## src/rtl/branch_resolve.sv

```systemverilog
// EX-stage branch resolution: actual next PC, mispredict redirect handshake, timed flush.
// Optional resolved/mispredict counters are built when BRANCH_STATS_EN is defined.
module branch_resolve #(
  parameter int FLUSH_CYCLES = 2,
  parameter int CTR_W        = 32
) (
  input  logic             clk,
  input  logic             rst_n,
  input  logic             ex_valid,
  input  logic             ex_is_br,
  input  logic             ex_is_jal,
  input  logic             ex_is_jalr,
  input  logic [31:0]      ex_pc,
  input  logic [31:0]      ex_imm,
  input  logic [31:0]      ex_rs1,
  input  logic [31:0]      cmp_f,
  input  logic             ex_pred_taken,
  input  logic [31:0]      ex_pred_target,
  input  logic             redirect_ready,
  output logic             redirect_valid,
  output logic [31:0]      redirect_pc,
  output logic             flush,
  output logic             stall_ex,
  output logic             trap_misalign,
  output logic             upd_valid,
  output logic [31:0]      upd_pc,
  output logic [31:0]      upd_target,
  output logic             upd_taken,
  output logic [CTR_W-1:0] stat_br,
  output logic [CTR_W-1:0] stat_mis
);

  typedef enum logic [1:0] {IDLE, REQ, FLUSH} state_e;

  localparam int              CNT_W    = (FLUSH_CYCLES > 1) ? $clog2(FLUSH_CYCLES) : 1;
  localparam logic [CNT_W-1:0] CNT_LAST = CNT_W'(FLUSH_CYCLES - 1);

  state_e           state_q;
  logic [CNT_W-1:0] cnt_q;
  logic             redirect_valid_q;
  logic [31:0]      redirect_pc_q;
  logic             flush_q;
  logic             trap_q;
  logic             upd_valid_q;
  logic [31:0]      upd_pc_q;
  logic [31:0]      upd_target_q;
  logic             upd_taken_q;

  logic        resolve;
  logic        use_cmp;
  logic [31:0] target;
  logic        taken;
  logic [31:0] next_pc;
  logic        misalign;
  logic        mispredict;
  logic        redirect_req;

  // Only the condition bit of the comparator result matters here.
  logic unused_cmp_hi;
  assign unused_cmp_hi = ^cmp_f[31:1];

  assign stall_ex     = (state_q != IDLE);
  assign resolve      = ex_valid & ~stall_ex & (ex_is_br | ex_is_jal | ex_is_jalr);
  assign use_cmp      = ex_is_br & ~ex_is_jal & ~ex_is_jalr;
  assign target       = ex_is_jalr ? ((ex_rs1 + ex_imm) & ~32'h1) : (ex_pc + ex_imm);
  assign taken        = use_cmp ? cmp_f[0] : 1'b1;
  assign next_pc      = taken ? target : (ex_pc + 32'd4);
  assign misalign     = taken & (target[1:0] != 2'b00);
  assign mispredict   = (taken != ex_pred_taken) | (taken & (target != ex_pred_target));
  assign redirect_req = resolve & mispredict & ~misalign;

  // NOTE: state is written with <= only, so every flop samples pre-edge values
  // regardless of the order statements appear in.
  always_ff @(posedge clk or negedge rst_n) begin
    if (!rst_n) begin
      state_q          <= IDLE;
      cnt_q            <= '0;
      redirect_valid_q <= 1'b0;
      redirect_pc_q    <= '0;
      flush_q          <= 1'b0;
    end else begin
      case (state_q)
        IDLE: begin
          if (redirect_req) begin
            state_q          <= REQ;
            redirect_valid_q <= 1'b1;
            redirect_pc_q    <= next_pc;
            flush_q          <= 1'b1;
          end
        end
        REQ: begin
          if (redirect_ready) begin
            state_q          <= FLUSH;
            redirect_valid_q <= 1'b0;
            cnt_q            <= CNT_LAST;
          end
        end
        FLUSH: begin
          if (cnt_q == '0) begin
            state_q <= IDLE;
            flush_q <= 1'b0;
          end else begin
            cnt_q <= cnt_q - CNT_W'(1);
          end
        end
        default: begin
          state_q          <= IDLE;
          redirect_valid_q <= 1'b0;
          flush_q          <= 1'b0;
        end
      endcase
    end
  end

  // Update payload holds its last value between pulses; only the pulse is qualified.
  always_ff @(posedge clk or negedge rst_n) begin
    if (!rst_n) begin
      upd_valid_q  <= 1'b0;
      trap_q       <= 1'b0;
      upd_pc_q     <= '0;
      upd_target_q <= '0;
      upd_taken_q  <= 1'b0;
    end else begin
      upd_valid_q <= resolve;
      trap_q      <= resolve & misalign;
      if (resolve) begin
        upd_pc_q     <= ex_pc;
        upd_target_q <= target;
        upd_taken_q  <= taken;
      end
    end
  end

  assign redirect_valid = redirect_valid_q;
  assign redirect_pc    = redirect_pc_q;
  assign flush          = flush_q;
  assign trap_misalign  = trap_q;
  assign upd_valid      = upd_valid_q;
  assign upd_pc         = upd_pc_q;
  assign upd_target     = upd_target_q;
  assign upd_taken      = upd_taken_q;

`ifdef BRANCH_STATS_EN
  logic [CTR_W-1:0] stat_br_q, stat_br_d;
  logic [CTR_W-1:0] stat_mis_q, stat_mis_d;

  // NOTE: each next-state value gets a default first so no latch is inferred.
  always_comb begin
    stat_br_d  = stat_br_q;
    stat_mis_d = stat_mis_q;
    if (resolve)      stat_br_d  = stat_br_q + CTR_W'(1);
    if (redirect_req) stat_mis_d = stat_mis_q + CTR_W'(1);
  end

  always_ff @(posedge clk or negedge rst_n) begin
    if (!rst_n) begin
      stat_br_q  <= '0;
      stat_mis_q <= '0;
    end else begin
      stat_br_q  <= stat_br_d;
      stat_mis_q <= stat_mis_d;
    end
  end

  assign stat_br  = stat_br_q;
  assign stat_mis = stat_mis_q;
`else
  assign stat_br  = '0;
  assign stat_mis = '0;
`endif

endmodule
```

## config.mk

```make
export PLATFORM = ihp-sg13g2
export DESIGN_NAME = branch_resolve
export DESIGN_NICKNAME = d
export VERILOG_FILES = /design/src/rtl/branch_resolve.sv
export SDC_FILE = /design/constraint.sdc
export NUM_CORES = 1
export LEC_CHECK = 0
export ABC_AREA = 1
export BUFFER_PORTS_ARGS = -buffer_cell sg13g2_buf_4
export CORE_ASPECT_RATIO = 0.5
export CORE_MARGIN = 22
export CORE_UTILIZATION = 33
export DETAILED_ROUTE_END_ITERATION = 8
export PLACE_DENSITY_LB_ADDON = 0.1
export SYNTH_ARGS = -nofsm -noshare
export SYNTH_HDL_FRONTEND = slang
export SYNTH_SLANG_ARGS = --single-unit
```

## constraint.sdc

```tcl
create_clock -name clk -period 3.8 [get_ports clk]
set_input_delay 0 -clock clk [delete_from_list [all_inputs] [get_ports clk]]
set_output_delay 0 -clock clk [all_outputs]
set_load 0.02 [all_outputs]
```

## ihp-sg13g2_excerpts/config.mk

```make
# Some lines of ihp-sg13g2/config.mk
# The design's config.mk overrides what is set with ?=.
export DONT_USE_CELLS += \
sg13g2_lgcp_1 \
sg13g2_sighold \
sg13g2_slgcp_1 \
sg13g2_dfrbp_2
export IO_PLACER_V ?= Metal2
export IO_PLACER_H ?= Metal3
export CORE_MARGIN ?= 17.5
export PLACE_DENSITY ?= 0.65
export MIN_ROUTING_LAYER    ?= Metal2
export MAX_ROUTING_LAYER    ?= Metal5
```

## ihp-sg13g2_excerpts/tech.lef

```lef
# Some lines of ihp-sg13g2/lef/sg13g2_tech.lef
LAYER Metal2
  TYPE ROUTING ;
  DIRECTION VERTICAL ;
  PITCH 0.48 ;
  WIDTH 0.20 ;
END Metal2
LAYER Metal3
  TYPE ROUTING ;
  DIRECTION HORIZONTAL ;
  PITCH 0.42 ;
  WIDTH 0.20 ;
END Metal3
LAYER Metal4
  TYPE ROUTING ;
  DIRECTION VERTICAL ;
  PITCH 0.48 ;
  WIDTH 0.20 ;
END Metal4
LAYER Metal5
  TYPE ROUTING ;
  DIRECTION HORIZONTAL ;
  PITCH 0.42 ;
  WIDTH 0.20 ;
END Metal5
# Some lines of ihp-sg13g2/lef/sg13g2_stdcell.lef
SITE CoreSite
  CLASS CORE ;
  SIZE 0.48 BY 3.78 ;
END CoreSite
```

## ihp-sg13g2_excerpts/setRC.tcl

```tcl
# Some lines of ihp-sg13g2/setRC.tcl
# Resistance in kohm and capacitance in pF, per um of wire. Final timing uses extracted values instead.
set_layer_rc -layer Metal2 -resistance 2.53519E-03 -capacitance 1.69121E-04
set_layer_rc -layer Metal3 -resistance 1.54329E-03 -capacitance 1.82832E-04
set_layer_rc -layer Metal4 -resistance 6.31424E-04 -capacitance 1.66454E-04
set_layer_rc -layer Metal5 -resistance 6.84051E-04 -capacitance 8.57431E-05
set_wire_rc -signal -resistance 2.07259E-03 -capacitance 1.73072E-04
set_wire_rc -clock -resistance 2.48603E-03 -capacitance 1.44812E-04
```

## ihp-sg13g2_excerpts/cells.lib

```liberty
/* An excerpt, not the whole library; the values are those that the flow read. It holds, for a
   selection of cell families, the type with the most instances after synthesis of the first run. It
   also covers part of the worst setup path after synthesis of the first run. Delay tables are given
   for some arcs of that path. Other cells, attributes and tables are omitted. */
/* ihp-sg13g2/lib/sg13g2_stdcell_typ_1p20V_25C.lib */
library (sg13g2_stdcell_typ_1p20V_25C) {
  delay_model : table_lookup;
  capacitive_load_unit (1,pf);
  leakage_power_unit : "1pW";
  time_unit : "1ns";
  voltage_unit : "1V";
  input_threshold_pct_fall : 50;
  input_threshold_pct_rise : 50;
  nom_temperature : 25;
  nom_voltage : 1.2;
  output_threshold_pct_fall : 50;
  output_threshold_pct_rise : 50;
  slew_lower_threshold_pct_fall : 20;
  slew_lower_threshold_pct_rise : 20;
  slew_upper_threshold_pct_fall : 80;
  slew_upper_threshold_pct_rise : 80;
  operating_conditions (sg13g2_stdcell_typ_1p20V_25C) {
    process : 1;
    temperature : 25;
    voltage : 1.2;
  }
  lu_table_template (TIMING_DELAY_7x7ds1) {
    variable_1 : input_net_transition;
    variable_2 : total_output_net_capacitance;
  }
  cell (sg13g2_a21oi_2) {
    area : 14.5152;
    pin (Y) {
      direction : "output";
      function : "!((A1*A2)+B1)";
      timing () {
        related_pin : "A1";
        timing_sense : negative_unate;
        timing_type : combinational;
        cell_fall (TIMING_DELAY_7x7ds1) {
          index_1 ("0.0186, 0.0966, 0.174, 0.3294, 0.6408, 1.263, 2.5074");
          index_2 ("0.001, 0.0468, 0.078, 0.1296, 0.216, 0.36, 0.6");
          values ( \
            "0.0360945, 0.133629, 0.197825, 0.303535, 0.480483, 0.774502, 1.26474", \
            "0.0637239, 0.17566, 0.240317, 0.346135, 0.522742, 0.817585, 1.30751", \
            "0.0806653, 0.212489, 0.280869, 0.38807, 0.564745, 0.85905, 1.34941", \
            "0.103948, 0.270867, 0.350547, 0.467041, 0.647822, 0.942339, 1.43191", \
            "0.136403, 0.357858, 0.45845, 0.598073, 0.801582, 1.10925, 1.60085", \
            "0.179835, 0.48178, 0.614215, 0.795996, 1.04603, 1.40259, 1.93011", \
            "0.237309, 0.647697, 0.831107, 1.07427, 1.40553, 1.85557, 2.48591" \
          );
        }
      }
    }
    pin (A1) {
      direction : "input";
      capacitance : 0.00581304;
    }
    pin (A2) {
      direction : "input";
      capacitance : 0.00608028;
    }
    pin (B1) {
      direction : "input";
      capacitance : 0.00564011;
    }
  }
  cell (sg13g2_buf_1) {
    area : 7.2576;
    cell_leakage_power : 110.317;
    pin (X) {
      direction : "output";
      function : "A";
    }
    pin (A) {
      direction : "input";
      capacitance : 0.00226339;
    }
  }
  cell (sg13g2_dfrbpq_1) {
    area : 48.9888;
    cell_leakage_power : 510.516;
    pin (Q) {
      direction : "output";
      function : "IQ";
    }
    pin (CLK) {
      direction : "input";
      capacitance : 0.00276968;
    }
    pin (D) {
      direction : "input";
      capacitance : 0.00141962;
    }
    pin (RESET_B) {
      direction : "input";
      capacitance : 0.00508666;
    }
    ff (IQ,IQN) {
      clear : "RESET_B'";
      clocked_on : "CLK";
      next_state : "D";
    }
  }
  cell (sg13g2_inv_1) {
    area : 5.4432;
    cell_leakage_power : 63.0032;
    pin (Y) {
      direction : "output";
      function : "!(A)";
    }
    pin (A) {
      direction : "input";
      capacitance : 0.00286745;
    }
  }
  cell (sg13g2_inv_2) {
    area : 7.2576;
    pin (Y) {
      direction : "output";
      function : "!(A)";
      timing () {
        related_pin : "A";
        timing_sense : negative_unate;
        timing_type : combinational;
        cell_rise (TIMING_DELAY_7x7ds1) {
          index_1 ("0.0186, 0.0966, 0.174, 0.3294, 0.6408, 1.263, 2.5074");
          index_2 ("0.001, 0.0468, 0.078, 0.1296, 0.216, 0.36, 0.6");
          values ( \
            "0.0178818, 0.0843021, 0.127549, 0.198992, 0.318416, 0.517816, 0.849262", \
            "0.0336635, 0.126716, 0.171697, 0.243441, 0.362913, 0.562381, 0.893961", \
            "0.0413265, 0.160105, 0.210484, 0.285225, 0.40538, 0.604393, 0.936297", \
            "0.0504743, 0.212087, 0.275556, 0.362528, 0.490817, 0.692684, 1.02415", \
            "0.0607632, 0.287058, 0.372857, 0.486796, 0.641531, 0.862875, 1.20346", \
            "0.0707555, 0.383972, 0.507, 0.661913, 0.86813, 1.14253, 1.5285", \
            "0.0768273, 0.504002, 0.678295, 0.903117, 1.18919, 1.56176, 2.05379" \
          );
        }
      }
    }
    pin (A) {
      direction : "input";
      capacitance : 0.00567488;
    }
  }
  cell (sg13g2_nand2_1) {
    area : 7.2576;
    cell_leakage_power : 81.2456;
    pin (Y) {
      direction : "output";
      function : "!(A*B)";
    }
    pin (A) {
      direction : "input";
      capacitance : 0.00288593;
    }
    pin (B) {
      direction : "input";
      capacitance : 0.00297812;
    }
  }
  cell (sg13g2_nand2b_2) {
    area : 14.5152;
    pin (Y) {
      direction : "output";
      function : "!(!A_N*B)";
      timing () {
        related_pin : "B";
        timing_sense : negative_unate;
        timing_type : combinational;
        cell_rise (TIMING_DELAY_7x7ds1) {
          index_1 ("0.0186, 0.0966, 0.174, 0.3294, 0.6408, 1.263, 2.5074");
          index_2 ("0.001, 0.0468, 0.078, 0.1296, 0.216, 0.36, 0.6");
          values ( \
            "0.0202435, 0.0865096, 0.129812, 0.201265, 0.320846, 0.520404, 0.852267", \
            "0.0386663, 0.129232, 0.174052, 0.245891, 0.36561, 0.564777, 0.897035", \
            "0.0476274, 0.162803, 0.213004, 0.287592, 0.407751, 0.60722, 0.939566", \
            "0.0583071, 0.215122, 0.278341, 0.36516, 0.493253, 0.695358, 1.02753", \
            "0.0696699, 0.29076, 0.37596, 0.489502, 0.644076, 0.865425, 1.2064", \
            "0.0788589, 0.387043, 0.50979, 0.664964, 0.869806, 1.14435, 1.532", \
            "0.0788599, 0.503476, 0.67855, 0.903463, 1.19085, 1.56368, 2.05773" \
          );
        }
      }
    }
    pin (A_N) {
      direction : "input";
      capacitance : 0.00219968;
    }
    pin (B) {
      direction : "input";
      capacitance : 0.00561566;
    }
  }
}
```

# ---- Use of the excerpt's cells after synthesis of the first run
# cell_type n area_um2
set synth_cell_usage {}
lappend synth_cell_usage {nand2_1 367 2663.5}
lappend synth_cell_usage {inv_1 203 1105.0}
lappend synth_cell_usage {dfrbpq_1 104 5094.8}
lappend synth_cell_usage {buf_1 92 667.7}
lappend synth_cell_usage {inv_2 30 217.7}
lappend synth_cell_usage {nand2b_2 7 101.6}
lappend synth_cell_usage {a21oi_2 4 58.1}
lappend synth_cell_usage {{types not in the excerpt (23)} 623 6221.5}
lappend synth_cell_usage {{all cells} 1430 16130.0}

# ---- Worst setup path after synthesis of the first run, arc by arc
# OpenSTA, ideal clock, no wires.
dict set report synth_launch {
  path_type {input -> register}
  port_arrival_ns 0.0000
}
# cell_type arc edge_in_out in_slew_ns output_load_pF arc_delay_ns
set synth_arcs {}
lappend synth_arcs {nand2_2 {B -> Y} {rise -> fall} 0.0000 0.0056 0.0375}
lappend synth_arcs {inv_2 {A -> Y} {fall -> rise} 0.0265 0.0114 0.0352}
lappend synth_arcs {a21oi_2 {A1 -> Y} {rise -> fall} 0.0319 0.0136 0.0683}
lappend synth_arcs {nand2_2 {A -> Y} {fall -> rise} 0.0603 0.0029 0.0337}
lappend synth_arcs {nand3_1 {A -> Y} {rise -> fall} 0.0302 0.0139 0.1270}
lappend synth_arcs {nand2b_2 {B -> Y} {fall -> rise} 0.1367 0.0059 0.0544}
lappend synth_arcs {nand3_1 {A -> Y} {rise -> fall} 0.0438 0.0084 0.0983}
lappend synth_arcs {nand2b_2 {B -> Y} {fall -> rise} 0.0957 0.0059 0.0481}
lappend synth_arcs {nand3_1 {A -> Y} {rise -> fall} 0.0374 0.0084 0.0960}
lappend synth_arcs {nand2b_2 {B -> Y} {fall -> rise} 0.0949 0.0059 0.0479}
lappend synth_arcs {nand3_1 {A -> Y} {rise -> fall} 0.0372 0.0084 0.0957}
lappend synth_arcs {nand2_2 {A -> Y} {fall -> rise} 0.0946 0.0059 0.0481}
lappend synth_arcs {{[... 19 more ...]} n/a n/a n/a n/a n/a}
lappend synth_arcs {nand3_1 {B -> Y} {fall -> rise} 0.0969 0.0058 0.0743}
lappend synth_arcs {nand3_1 {A -> Y} {rise -> fall} 0.0552 0.0055 0.0842}
lappend synth_arcs {nand2_2 {B -> Y} {fall -> rise} 0.0750 0.0060 0.0507}
lappend synth_arcs {nand2_2 {B -> Y} {rise -> fall} 0.0363 0.0055 0.0489}
lappend synth_arcs {nor2_2 {B -> Y} {fall -> rise} 0.0378 0.0029 0.0422}
lappend synth_arcs {nand3_1 {A -> Y} {rise -> fall} 0.0340 0.0084 0.0949}
lappend synth_arcs {buf_8 {A -> X} {fall -> fall} 0.0948 0.0199 0.1061}
lappend synth_arcs {nand2_2 {A -> Y} {fall -> rise} 0.0256 0.0173 0.0465}
lappend synth_arcs {buf_16 {A -> X} {rise -> rise} 0.0615 0.0666 0.0898}
lappend synth_arcs {buf_16 {A -> X} {rise -> rise} 0.0322 0.0568 0.0736}
lappend synth_arcs {nand2_2 {A -> Y} {rise -> fall} 0.0286 0.0055 0.0406}
lappend synth_arcs {nand2_2 {A -> Y} {fall -> rise} 0.0392 0.0014 0.0260}
dict set report synth_capture {
  arrival_time_ns 2.9594
  t_required_ns 3.6813
  slack_ns 0.7220
}

==> results.md, run 1 <==
- The run finished, with violations left.
- The checks that failed: fanout limit.
- The max capacitance violation total is 0.
- The most frequent standard cell in the layout excluding fill and tap cells is sg13g2_nand2_1.
- After layout, the worst setup slack is 149 ps.
- The number of instances in the synthesized netlist is 1,430.
- The area of all placed cells without fillers is 21,800 sq um.
- For the final routed database, the setup TNS stands at 0 ps.
- The clock period could shrink to 3650 ps.
- The die area is 71,400 sq um.
- The Metal2 demand-to-capacity share in global routing is 20.0%.
- The path class of the lowest-slack min-delay path is in -> reg.
- Dividing the detail-routed wire length by the instance count gives 24.1 microns.
- The total global-route track usage is 8.17%.
- In this run the mean area of a mapped cell was 11.3 sq um.
- The clock passes through at most 2 buffers.
- 334 I/O pins were placed.
- The number of cells on the worst hold path is 3.
- The number of placed cells counting well taps is 1,785.
- The initial antenna violation count is 0.
- The Metal3 layer usage reported by global route is 13.4%.
- The endpoint class of the critical path is a register.
- The die is 357 microns wide.
- The effective utilization at floorplan is 33.3%.
- The pin slew with the least headroom to its limit is 283 ps.
- Clock tree synthesis found a total of 104 sinks.
- The master of the slowest instance on the critical path is sg13g2_nand3_1.
- The synthesized cell area is 16,100 sq um.
- For this run, the number of Yosys warnings is 1.
- The initialized floorplan defines 41 standard-cell rows.
- Hold timing on the final database bottoms out at a slack of 18.3 ps.
- The share of the clock period used by the worst path is 96.1%.
- The worst pin sits at a relative slew slack of 88.7%.
- The total routed wirelength is 44,800 microns.
- The worst-case reg-to-reg path depth is 11.
- The placed standard-cell area is 20,300 sq um.
- Setup repair after global routing could not meet its margin everywhere.
- The area added between synthesis and finish is 35.4%.
- The highest achievable clock rate is 274 MHz.
- The residual antenna-violating net count after detailed routing is 0.
- Using the TritonRoute via totals, the vias-per-cell ratio works out to 5.07.
- The net count reported at finish is 2,018.
- Setup violations remaining at the end of the flow were counted as 0.
- The maximum fanout encountered on the critical timing path is 6.
- The family of cells with the greatest summed delay on the critical path is simple AND/OR/NAND/NOR gates.
- The depth of the critical timing path with buffers and inverters included is 44.
- The clock transition at the register clock pins on the worst setup and hold paths after CTS is 30 ps.
- The clock tree from TritonCTS is done.
- The final non-filler cell total is 1,856.
- The worst setup path is of the in -> reg kind.
- The vertical die dimension is 200 microns.
- The antenna diode count is 0.
- Across all layers, the routed design uses 9,410 vias.
- The tap cell instance count is 0.
- The number of global-route vias before repair is 9,873.
- Global routing finished with a remaining overflow of 0.
- The total clock buffers created by CTS is 17.
- The number of design rule violations left after detail routing is 0.
- The worst path buffer plus inverter count is 5.
- In this run the clock root is driven by a sg13g2_buf_16.
- The worst clock skew is 4.96 ps.
- Data on the critical path is required at its endpoint by 3900 ps.
- The cell type with the highest occurrence count on the critical path is sg13g2_nand3_1.
- The final standard cell utilization of the core is 45.1%.
- The number of search-and-repair iterations in the first detailed-routing pass is 5.
- The final hold violation count is 0.
- The H-tree was split into 4 levels.
- The type of element launching the critical path is a primary input.
- The leakage component of the power is 1780 nW.
- The worst supply voltage drop on vdd is 5.95 mV.
- The detailed-placement wirelength estimate is 38,800 microns.
- The number of max-fanout violations in the final report is 1.
- In the layout the commonest cells are sg13g2_nand2_1 (364), sg13g2_buf_4 (235), sg13g2_inv_1 (210).
- The fraction of layout cells with a size suffix above 1 is 23.9%.
- The sequential element share of the synthesized area is 31.6%.
- The placeable core region is 48,400 sq um.
- The total count of max-transition violations in the final report was 0.
- The completed layout was analyzed and its total power is 5.32 mW.
- The number of storage elements in the synthesis netlist is 104.
- Power spread over the standard cell area amounts to 244 nW/um^2.
- Counting distinct cell types in the post-synthesis netlist gives 30.
- The pin count of the biggest net entering global routing is 17.
- The arrival time reported for the critical path endpoint is 3750 ps.
- The global routing Metal4 resource utilization is 0%.
- The clock reaches the later pin of the worst-skew pair after 220 ps.
- Before CTS, the worst setup slack after placement is -201 ps.
- The number of DRC markers after the initial detailed-route iteration is 380.
- At the end of routability-driven placement, the weighted congestion stood at 0.573.
- The first-pass GRT wire length is 67,300 microns.
- The largest single stage delay on the critical path is 180 ps.
- The number of I/O port buffers is 238.
- In this run the most used layer during global routing was Metal2.
layout make-up:
class                   instances  area [sq um]
clock buffers                  17           771
clock inverters                 8          43.5
fillers                      3137         26600
inverters                     236          1360
multi-input cells             987          8780
flip-flops and latches        104          5090
tie cells                      64           464
repair buffers                440          5330
path summary, 6_finish.rpt:
path | start | to | slack [ps]
min | ex_pc[19] | upd_pc[19] | 20
max reg2reg | state_q[1] | upd_target[17] | 2040
min in group asynchronous | rst_n | upd_pc[4] | 370
max | ex_pc[0] | redirect_pc[27] | 150
min reg2reg | redirect_pc[7] | redirect_pc[7] | 290
max in group asynchronous | rst_n | upd_target[23] | 2600
sequential cells by signal, indices dropped and copies added, names as in the netlist:
signal and cells:
redirect_pc 32, upd_pc 32, upd_target 32, state_q 2, cnt_q 1, flush 1, redirect_valid 1, trap_misalign 1
upd_taken 1, upd_valid 1
cell families (layout without fill, tap and decap cells):
| group | after synthesis | in the layout | synth area share [%] |
|---|---|---|---|
| AND/OR/NAND/NOR | 806 | 806 | 42.9 |
| buffers and inverters | 338 | 701 | 14.1 |
| AO/OA/AOI/OAI | 152 | 152 | 8.69 |
| flip-flops | 104 | 104 | 31.6 |
| XOR/XNOR | 27 | 27 | 2.43 |
| multiplexers | 2 | 2 | 0.225 |
| other | 1 | 64 | 0.0450 |
where the power goes:
group          total [mW]  switching [mW]  internal, mW
registers            2.37           0.221          2.15
clock network        1.02           0.366         0.652
logic                1.93            1.03         0.899
tightest hold or removal path, cell delays in order:
cell,delay (ps)
sg13g2_buf_4,60
sg13g2_inv_1,70
sg13g2_o21ai_1,80
synthesized netlist by cell type:
cell	n	area (sq um)
sg13g2_nor2_1	70	508
sg13g2_nor3_1	8	72.6
sg13g2_inv_4	3	32.7
sg13g2_nor2_2	11	120
sg13g2_tielo	1	7.26
sg13g2_and2_1	2	18.1
sg13g2_dfrbpq_1	104	5090
sg13g2_nand2_1	367	2660
sg13g2_o21ai_1	73	662
sg13g2_nand2_2	113	1230
sg13g2_a22oi_1	1	10.8
sg13g2_nand3_1	155	1410
sg13g2_inv_2	30	218
sg13g2_xnor2_1	15	218
sg13g2_buf_16	4	181
sg13g2_nand2b_2	7	102
sg13g2_buf_2	4	36.3
sg13g2_or2_1	1	9.07
sg13g2_a21oi_2	4	58.1
sg13g2_inv_1	203	1100
sg13g2_a21oi_1	74	671
sg13g2_buf_1	92	668
sg13g2_nor4_2	1	21.8
sg13g2_nand3b_1	34	432
sg13g2_nor2b_1	3	27.2
sg13g2_mux2_1	2	36.3
sg13g2_buf_4	1	14.5
sg13g2_buf_8	1	23.6
sg13g2_xor2_1	12	174
sg13g2_nand2b_1	34	308
per-layer routing:
layer,part of all wire (%),wire [microns]
Metal5,0,0
Metal4,1.2,532
Metal3,44,19800
Metal2,55,24400
timing repair:
| action | CTS | global route |
|---|---|---|
| endpoints found under the setup margin | 0 | 35 |
| setup buffers | 0 | 36 |
| endpoints found under the hold margin | 15 | 0 |
| hold buffers | 10 | 0 |
| resized for setup | 0 | 26 |
No activity file was read; power rests on OpenSTA's default activity.
==> run 2, diff against run 1 <==
Clock period 3.8 ns to 3.7 ns, I/O delays scaled along.
==> run 2 against run 1 <==
Effect of this change:
- the run still ends with fanout limit unresolved
- cell count about the same
- worst setup slack got worse by 35 ps
- die area did not move
- register-to-register slack got worse by 80 ps
- sequential power grew 3%
- flip-flop and latch count unchanged
- clock skew rose by 0.67 ps
- critical path depth did not move
- via count up 0.17%
- non-clock buffer count rose by 1
- combinational power up 2%
- highest routed layer is now Metal5
==> results.md, run 2 (synthesis results as in run 1) <==
- The worst relative slew slack was 87.9% (-0.82 points).
- The initial antenna violation count is 0 (unchanged).
- The clock root buffer master is sg13g2_buf_16.
- The most frequent standard cell in the layout excluding fill and tap cells is sg13g2_nand2_1.
- The number of placement rows is 41 (unchanged).
- The remaining global-route overflow is 0 (unchanged).
- The total routed wirelength is 45,000 microns (+0.38%).
- The total I/O pin count is 334 (unchanged).
- The number of clock sinks is 104 (unchanged).
- The pin count of the biggest net entering global routing is 17 (unchanged).
- The run finished, with violations left.
- The path class of the lowest-slack min-delay path is in -> reg.
- The number of setup violations in the final report is 0 (unchanged).
- The cell type with the highest occurrence count on the critical path is sg13g2_nand3_1.
- The number of DRC markers after the initial detailed-route iteration was 382 (+0.53%).
- The via total after detailed routing was 9,426 (+0.17%).
- The worst clock skew is 5.63 ps (+0.673 ps).
- The share of the clock period used by the worst path is 96.9%.
- TritonCTS built the clock tree.
- Among all stages on the critical path, the largest delay is contributed by sg13g2_nand3_1.
- The H-tree depth is 4 (unchanged).
- The total global-route track usage was 8.10% (-0.071 points).
- The number of max-fanout violations in the final report came to 1 (unchanged).
- The area of all placed cells without fillers is 21,900 sq um (about the same).
- The final reports fail on fanout limit.
- The die area is 71,400 sq um (unchanged).
- The leakage component of the power is 1780 nW (about the same).
- The final total power came to 5.45 mW (+2.5%).
- The fraction of layout cells with a size suffix above 1 was 24.7% (+0.85 points).
- The die outline width is 357 microns (unchanged).
- The net count reported at finish is 2,019 (+0.050%).
- After layout, the minimum clock period comes to 3590 ps.
- The number of search-and-repair iterations in the first detailed-routing pass is 4 (-1).
- The worst setup path is captured at a register.
- The area added between synthesis and finish is 35.6% (about the same).
- The residual antenna-violating net count after detailed routing is 0 (unchanged).
- The tap cell instance count is 0 (unchanged).
- The placeable core region is 48,400 sq um (unchanged).
- The number of design rule violations left after detail routing came to 0 (unchanged).
- The effective utilization at floorplan is 33.3% (unchanged).
- Setup repair after global routing could not meet its margin everywhere.
- The max capacitance violation total came to 0 (unchanged).
- The number of I/O port buffers was 238 (unchanged).
- The global placement routability congestion is 0.573 (about the same).
- The total count of max-transition violations in the final report is 0 (unchanged).
- The category of the critical setup timing path is in -> reg.
- The antenna diode count is 0 (unchanged).
- The worst hold slack across all endpoints came to 22.3 ps (+3.96 ps).
- The detailed-placement wirelength estimate came to 38,700 microns (-0.39%).
- The number of global-route vias before repair was 9,819 (-0.55%).
- The worst supply voltage drop on vdd was 5.35 mV (-10%).
- The total clock buffers created by CTS is 17 (unchanged).
- The insertion delay of the later-clocked pin in the worst-skew pair is 230 ps (about the same).
- The maximum fanout encountered on the critical timing path is 8 (+2).
- The required time of the worst setup path was 3810 ps (-90 ps).
- The arrival time reported for the critical path endpoint was 3690 ps (-60 ps).
- The pin slew with the least headroom to its limit is 303 ps (+20.7 ps).
- The clock transition at the register clock pins on the worst setup and hold paths after CTS came to 30 ps (about the same).
- The number of buffers on the longest clock path is 2 (unchanged).
- The first-pass GRT wire length is 66,200 microns (-1.7%).
- The peak per-stage delay on the critical path is 160 ps (-20 ps).
- The final standard cell utilization of the core is 45.2% (about the same).
- The placed standard-cell area is 20,200 sq um (-0.50%).
- The per-cell routed wire length is 24.2 microns (+0.32%).
- The power per unit of standard cell area is 249 nW/um^2 (+2.4%).
- The worst reg-to-reg setup slack is 1960 ps (-80 ps).
- The vertical die dimension was 200 microns (unchanged).
- The highest achievable clock rate is 279 MHz.
- STA classifies the critical path startpoint as a primary input.
- The final hold violation count is 0 (unchanged).
- The library cells used most frequently in the layout, excluding fill and tap cells, are sg13g2_nand2_1 (356), sg13g2_buf_4 (235), sg13g2_inv_1 (210).
- The via density per instance is 5.08 (+0.12%).
[run 2: layout make-up]
type / count / area [sq um]
Sequential cell: 104 / 5090
Clock inverter: 8 / 43.5
Clock buffer: 17 / 771
Inverter: 236 / 1360
Multi-Input combinational cell: 987 / 8830
Timing Repair Buffer: 441 / 5310
Fill cell: 3126 / 26600
Tie cell: 64 / 464
[run 2: final timing paths]
| kind | startpoint | endpoint | cells after the start |
|---|---|---|---|
| worst max register to register | state_q[1] | upd_target[15] | 12 |
| worst max-delay path | ex_rs1[0] | redirect_pc[3] | 44 |
| worst min-delay path | ex_pc[27] | upd_pc[27] | 3 |
| worst min register to register | redirect_pc[0] | redirect_pc[0] | 2 |
| max in group asynchronous | rst_n | upd_target[23] | 5 |
| min in group asynchronous | rst_n | upd_target[8] | 2 |
[run 2: timing repair]
| item | in CTS | in global routing |
|---|---|---|
| setup buffers | 0 | 53 |
| endpoints found under the hold margin | 12 | 0 |
| setup endpoints to repair | 0 | 35 |
| resized for setup | 0 | 37 |
| hold buffers | 9 | 0 |
[run 2: worst max-delay path, delay by kind of cell]
kind	cells	cell delay, ps
simple gates	38	3220
compound gates	1	90
buf+inv	5	370
[run 2: through the flow]
stage          setup slack, ps  TNS, ps  cells
2_1_floorplan              622        0   1493
3_3_place_gp              -173    -4770   1770
3_5_place_dp              -210    -5660   1770
4_1_cts                   43.5        0   1804
5_1_grt                   -242    -7630   1857
6_report                   114        0   1857
[run 2: power breakdown]
part / switching [mW] / internal [mW]
clock: 0.370 / 0.670
combinational: 1.05 / 0.922
sequential: 0.230 / 2.21
total: 1.65 / 3.80
[run 2: per-layer routing]
metal   track usage, %  up-vias  wire [microns]
Metal1               -     5233               -
Metal2            19.7     4078           24800
Metal3            13.3      109           19500
Metal4          0.0670        6             599
Metal5               0        -              16
==> run 3, diff against run 2 <==
Settings changed: ABC_AREA 1 to not set.
==> run 3 against run 2 <==
Effect of this change:
- the flow still finishes with violations (fanout limit)
- critical path depth shrank 24
- clock power is essentially flat
- combinational power grew 18%
- core utilization shrank 5.3 points
- worst hold slack gained 14 ps
- critical endpoint is now redirect_pc[29]
==> results.md, run 3 <==
- The vertical die dimension was 220 microns (+9.7%).
- The remaining global-route overflow is 0 (unchanged).
- The warning count from the yosys run is 1 (unchanged).
- The final hold violation count is 0 (unchanged).
- The H-tree depth is 4 (unchanged).
- The number of search-and-repair iterations in the first detailed-routing pass is 5 (+1).
- The number of buffers on the longest clock path is 2 (unchanged).
- Setup repair after global routing left no endpoint under its margin.
- The arrival time reported for the critical path endpoint is 3580 ps (-110 ps).
- By count the netlist is led by sg13g2_buf_1 (208), sg13g2_nand2_1 (175), sg13g2_o21ai_1 (157), sg13g2_nor2_1 (117), sg13g2_xnor2_1 (114).
- The worst reg-to-reg setup slack is 1850 ps (-110 ps).
- The most frequent standard cell in the layout excluding fill and tap cells is sg13g2_buf_4.
- The number of global-route vias before repair was 11,400 (+16%).
- Among all cell types in the netlist, the one instantiated most often is sg13g2_buf_1.
- The total routed wirelength is 58,600 microns (+30%).
- The flip-flop cell with the highest count after synthesis is sg13g2_dfrbpq_1.
- The per-cell routed wire length is 31.7 microns (+31%).
- The number of DRC markers after the initial detailed-route iteration is 522 (+37%).
- The xor/xnor cell area share of the yosys netlist was 12.1% (+9.7 points).
- The total global-route track usage is 8.52% (+0.42 points).
- The area fraction in and, or, nand and nor cells after synthesis is 26.8% (-16 points).
- The worst path buffer plus inverter count was 5 (unchanged).
- The worst supply voltage drop on vdd is 9.27 mV (+73%).
- The master of the slowest instance on the critical path is sg13g2_dlygate4sd3_1.
- The via density per instance came to 6.10 (+20%).
- The cell internal power dissipation came to 4.06 mW (+6.8%).
- The number of placement rows is 46 (+12%).
- The type of element launching the critical path is a primary input.
- The area fraction of the dominant cell type after synthesis is 25.0% (-6.6 points).
- The total I/O pin count is 334 (unchanged).
- The run finished, with violations left.
- The area of all placed cells without fillers is 24,400 sq um (+11%).
- The initial antenna violation count was 0 (unchanged).
- The effective utilization at floorplan is 33.4% (+0.095 points).
- The number of setup violations in the final report is 0 (unchanged).
- The leakage component of the power is 2430 nW (+36%).
- The pin count of the biggest net entering global routing is 17 (unchanged).
- The number of design rule violations left after detail routing is 0 (unchanged).
- The largest total area in the synthesized netlist belongs to sg13g2_dfrbpq_1.
- The multiplexer share of the synthesized area is 7.92% (+7.7 points).
- The total clock buffers created by CTS is 17 (unchanged).
- The pin slew with the least headroom to its limit is 411 ps (+108 ps).
- The sequential share of power is 42.6% (-2.2 points).
- The maximum fanout encountered on the critical timing path is 8 (unchanged).
- The number of max-fanout violations in the final report is 1 (unchanged).
- The clock tree from TritonCTS is done.
- The residual antenna-violating net count after detailed routing came to 0 (unchanged).
- The power per unit of standard cell area was 240 nW/um^2 (-3.9%).
- The required time of the worst setup path came to 3810 ps (about the same).
- The compound-gate portion of the synthesized area is 15.6% (+7.0 points).
- Walking the worst path, the cells encountered are dlygate4sd3_1 > buf_4 > nand3_1 > and4_1 > nor3_1 > o21ai_1 > a221oi_1 > or3_1 > mux2_1 > nand4_1 > nor4_1 > buf_1 > and4_1 > nand4_1 > nor4_2 > nand4_1 > o21ai_1 > buf_4 > buf_8 > mux2_1.
- The net switching power was 1.78 mW (+7.8%).
- The area added between synthesis and finish is 19.4%.
- The total negative slack came to 0 ps (unchanged).
- The worst relative slew slack is 83.6% (-4.3 points).
- The via total after detailed routing came to 11,300 (+20%).
- The cell family contributing the most delay on the critical path is simple AND/OR/NAND/NOR gates.
- The die area is 87,000 sq um (+22%).
- The share of total power in combinational logic is 39.7% (+3.6 points).
- The placeable core region is 61,100 sq um (+26%).
- Counting stages on the worst path, the most repeated cell is sg13g2_nand4_1.
- The min-delay analysis places its worst path in the category in -> reg.
- The max capacitance violation total is 0 (unchanged).
- The placed standard-cell area came to 23,100 sq um (+14%).
- The dominant combinational cell family by area after synthesis is simple AND/OR/NAND/NOR gates.
- STA classifies the critical path endpoint as a register.
- The share of the clock period used by the worst path is 93.8% (-3.1 points).
- The number of storage elements in the synthesis netlist came to 104 (unchanged).
- The post-route minimum period came to 3470 ps (-115 ps).
- The synthesized cell area is 20,400 sq um (+27%).
- The setup path with the least slack is of type in -> reg.
- The clock root buffer master is sg13g2_buf_16.
- The tap cell instance count is 0 (unchanged).
- The worst clock skew came to 8.82 ps (+3.19 ps).
- The first-pass GRT wire length came to 84,400 microns (+27%).
- The die outline width is 396 microns (+11%).
- The peak per-stage delay on the critical path is 360 ps (+200 ps).
- The final reports fail on fanout limit.
- The global placement routability congestion is 0.552 (-3.7%).
- The number of clock sinks is 104 (unchanged).
- The synthesized area per cell is 12.6 sq um (+12%).
- The number of instances in the synthesized netlist is 1,618 (+13%).
- The detailed-placement wirelength estimate is 50,900 microns (+32%).
- The sequential element share of the synthesized area came to 25.0% (-6.6 points).
- The net count reported at finish came to 2,010 (-0.45%).
- The insertion delay of the later-clocked pin in the worst-skew pair came to 230 ps (about the same).
- The number of distinct library cells after synthesis is 38 (+27%).
- The fraction of layout cells with a size suffix above 1 is 14.9% (-9.8 points).
- By area the synthesized netlist is led by sg13g2_dfrbpq_1 (25%), sg13g2_xnor2_1 (8.1%), sg13g2_mux2_1 (7.7%).
- The fill cell total of the finished layout is 3,945 (+26%).
- The total count of max-transition violations in the final report is 0 (unchanged).
- In the layout the commonest cells are sg13g2_buf_4 (240), sg13g2_nand2_1 (175), sg13g2_o21ai_1 (157).
- The number of I/O port buffers is 238 (unchanged).
- The fraction of power spent switching nets is 30.4% (+0.20 points).
- The clock transition at the register clock pins on the worst setup and hold paths after CTS was 30 ps (about the same).
- The clock power share was 17.7% (-1.4 points).
- The antenna diode count is 0 (unchanged).
- The highest achievable clock rate is 288 MHz (+3.3%).
==> run 3: cell count changes after synthesis, sizes merged, moves of 44 or more <==
cell	delta
o21ai	+84
xnor2	+99
nand2	-303
buf	+155
nand3	-107
mux2	+85
nor3	+47
inv	-176
xor2	+44
==> run 3: final timing paths <==
check / start / to / cells past startpoint
max reg2reg: state_q[0] / redirect_pc[29] / 10
min in group asynchronous: rst_n / upd_target[29] / 2
max in group asynchronous: rst_n / redirect_pc[10] / 6
max: ex_pc[0] / redirect_pc[29] / 20
min: ex_valid / upd_taken / 4
min reg2reg: upd_pc[30] / upd_pc[30] / 2
==> run 3: tightest hold or removal path, delay by kind of cell <==
kind                   cells  cell delay [ps]
AOI/OAI and AO/OA          1               60
and+or+nand+nor            1               40
buffers and inverters      2               90
==> run 3: through the flow <==
| stage | hold WS (ps) | instances | setup slack [ps] | utilization (%) | total power [mW] |
|---|---|---|---|---|---|
| floorplan | 97.0 | 1681 | 1040 | - | 3.74 |
| global placement | 215 | 1797 | 192 | 37.9 | 4.81 |
| detailed placement | 216 | 1797 | 149 | 37.9 | 4.83 |
| CTS | 8.72 | 1842 | 104 | 39.8 | 5.89 |
| global route | 31.8 | 1848 | 4.01 | 39.9 | 6.14 |
| finish | 35.8 | 1848 | 229 | 39.9 | 5.84 |
==> run 3: cells by family after synthesis <==
kind of cell | Yosys count
buf+inv | 317
xor+xnor | 170
compound gates | 318
flops | 104
simple gates | 620
other cells | 1
mux | 88
==> run 3: power groups by stage <==
| stage | combinational [mW] | sequential (mW) | clock (mW) |
|---|---|---|---|
| floorplan | 1.03 | 2.71 | 0 |
| finish | 2.32 | 2.49 | 1.03 |
| global placement | 2.31 | 2.50 | 0 |
| detailed placement | 2.32 | 2.51 | 0 |
| CTS | 2.34 | 2.50 | 1.05 |
| global route | 2.51 | 2.54 | 1.09 |
==> run 3: repair_timing <==
| action | 4_1_cts | 5_1_grt |
|---|---|---|
| endpoints found under the setup margin | 0 | 35 |
| resized for setup | 0 | 2 |
| setup buffers | 0 | 5 |
| endpoints found under the hold margin | 21 | 1 |
| hold buffers | 20 | 1 |
==> run 3: final cells by class <==
cell class,count,area [sq um],area share [%]
tie,64,464,1.91
multi-input combinational,1196,12800,52.4
inverter,60,328,1.35
timing repair buffer,399,4900,20.1
sequential,104,5090,20.9
clock buffer,17,771,3.17
clock inverter,8,43.5,0.179
==> run 3: layer usage <==
metal	wire [microns]	GRT usage, %	vias to the layer above
Metal1	-	-	5842
Metal2	32900	22.0	5191
Metal3	24200	12.9	248
Metal4	1550	0.127	0
Metal5	0	0	-
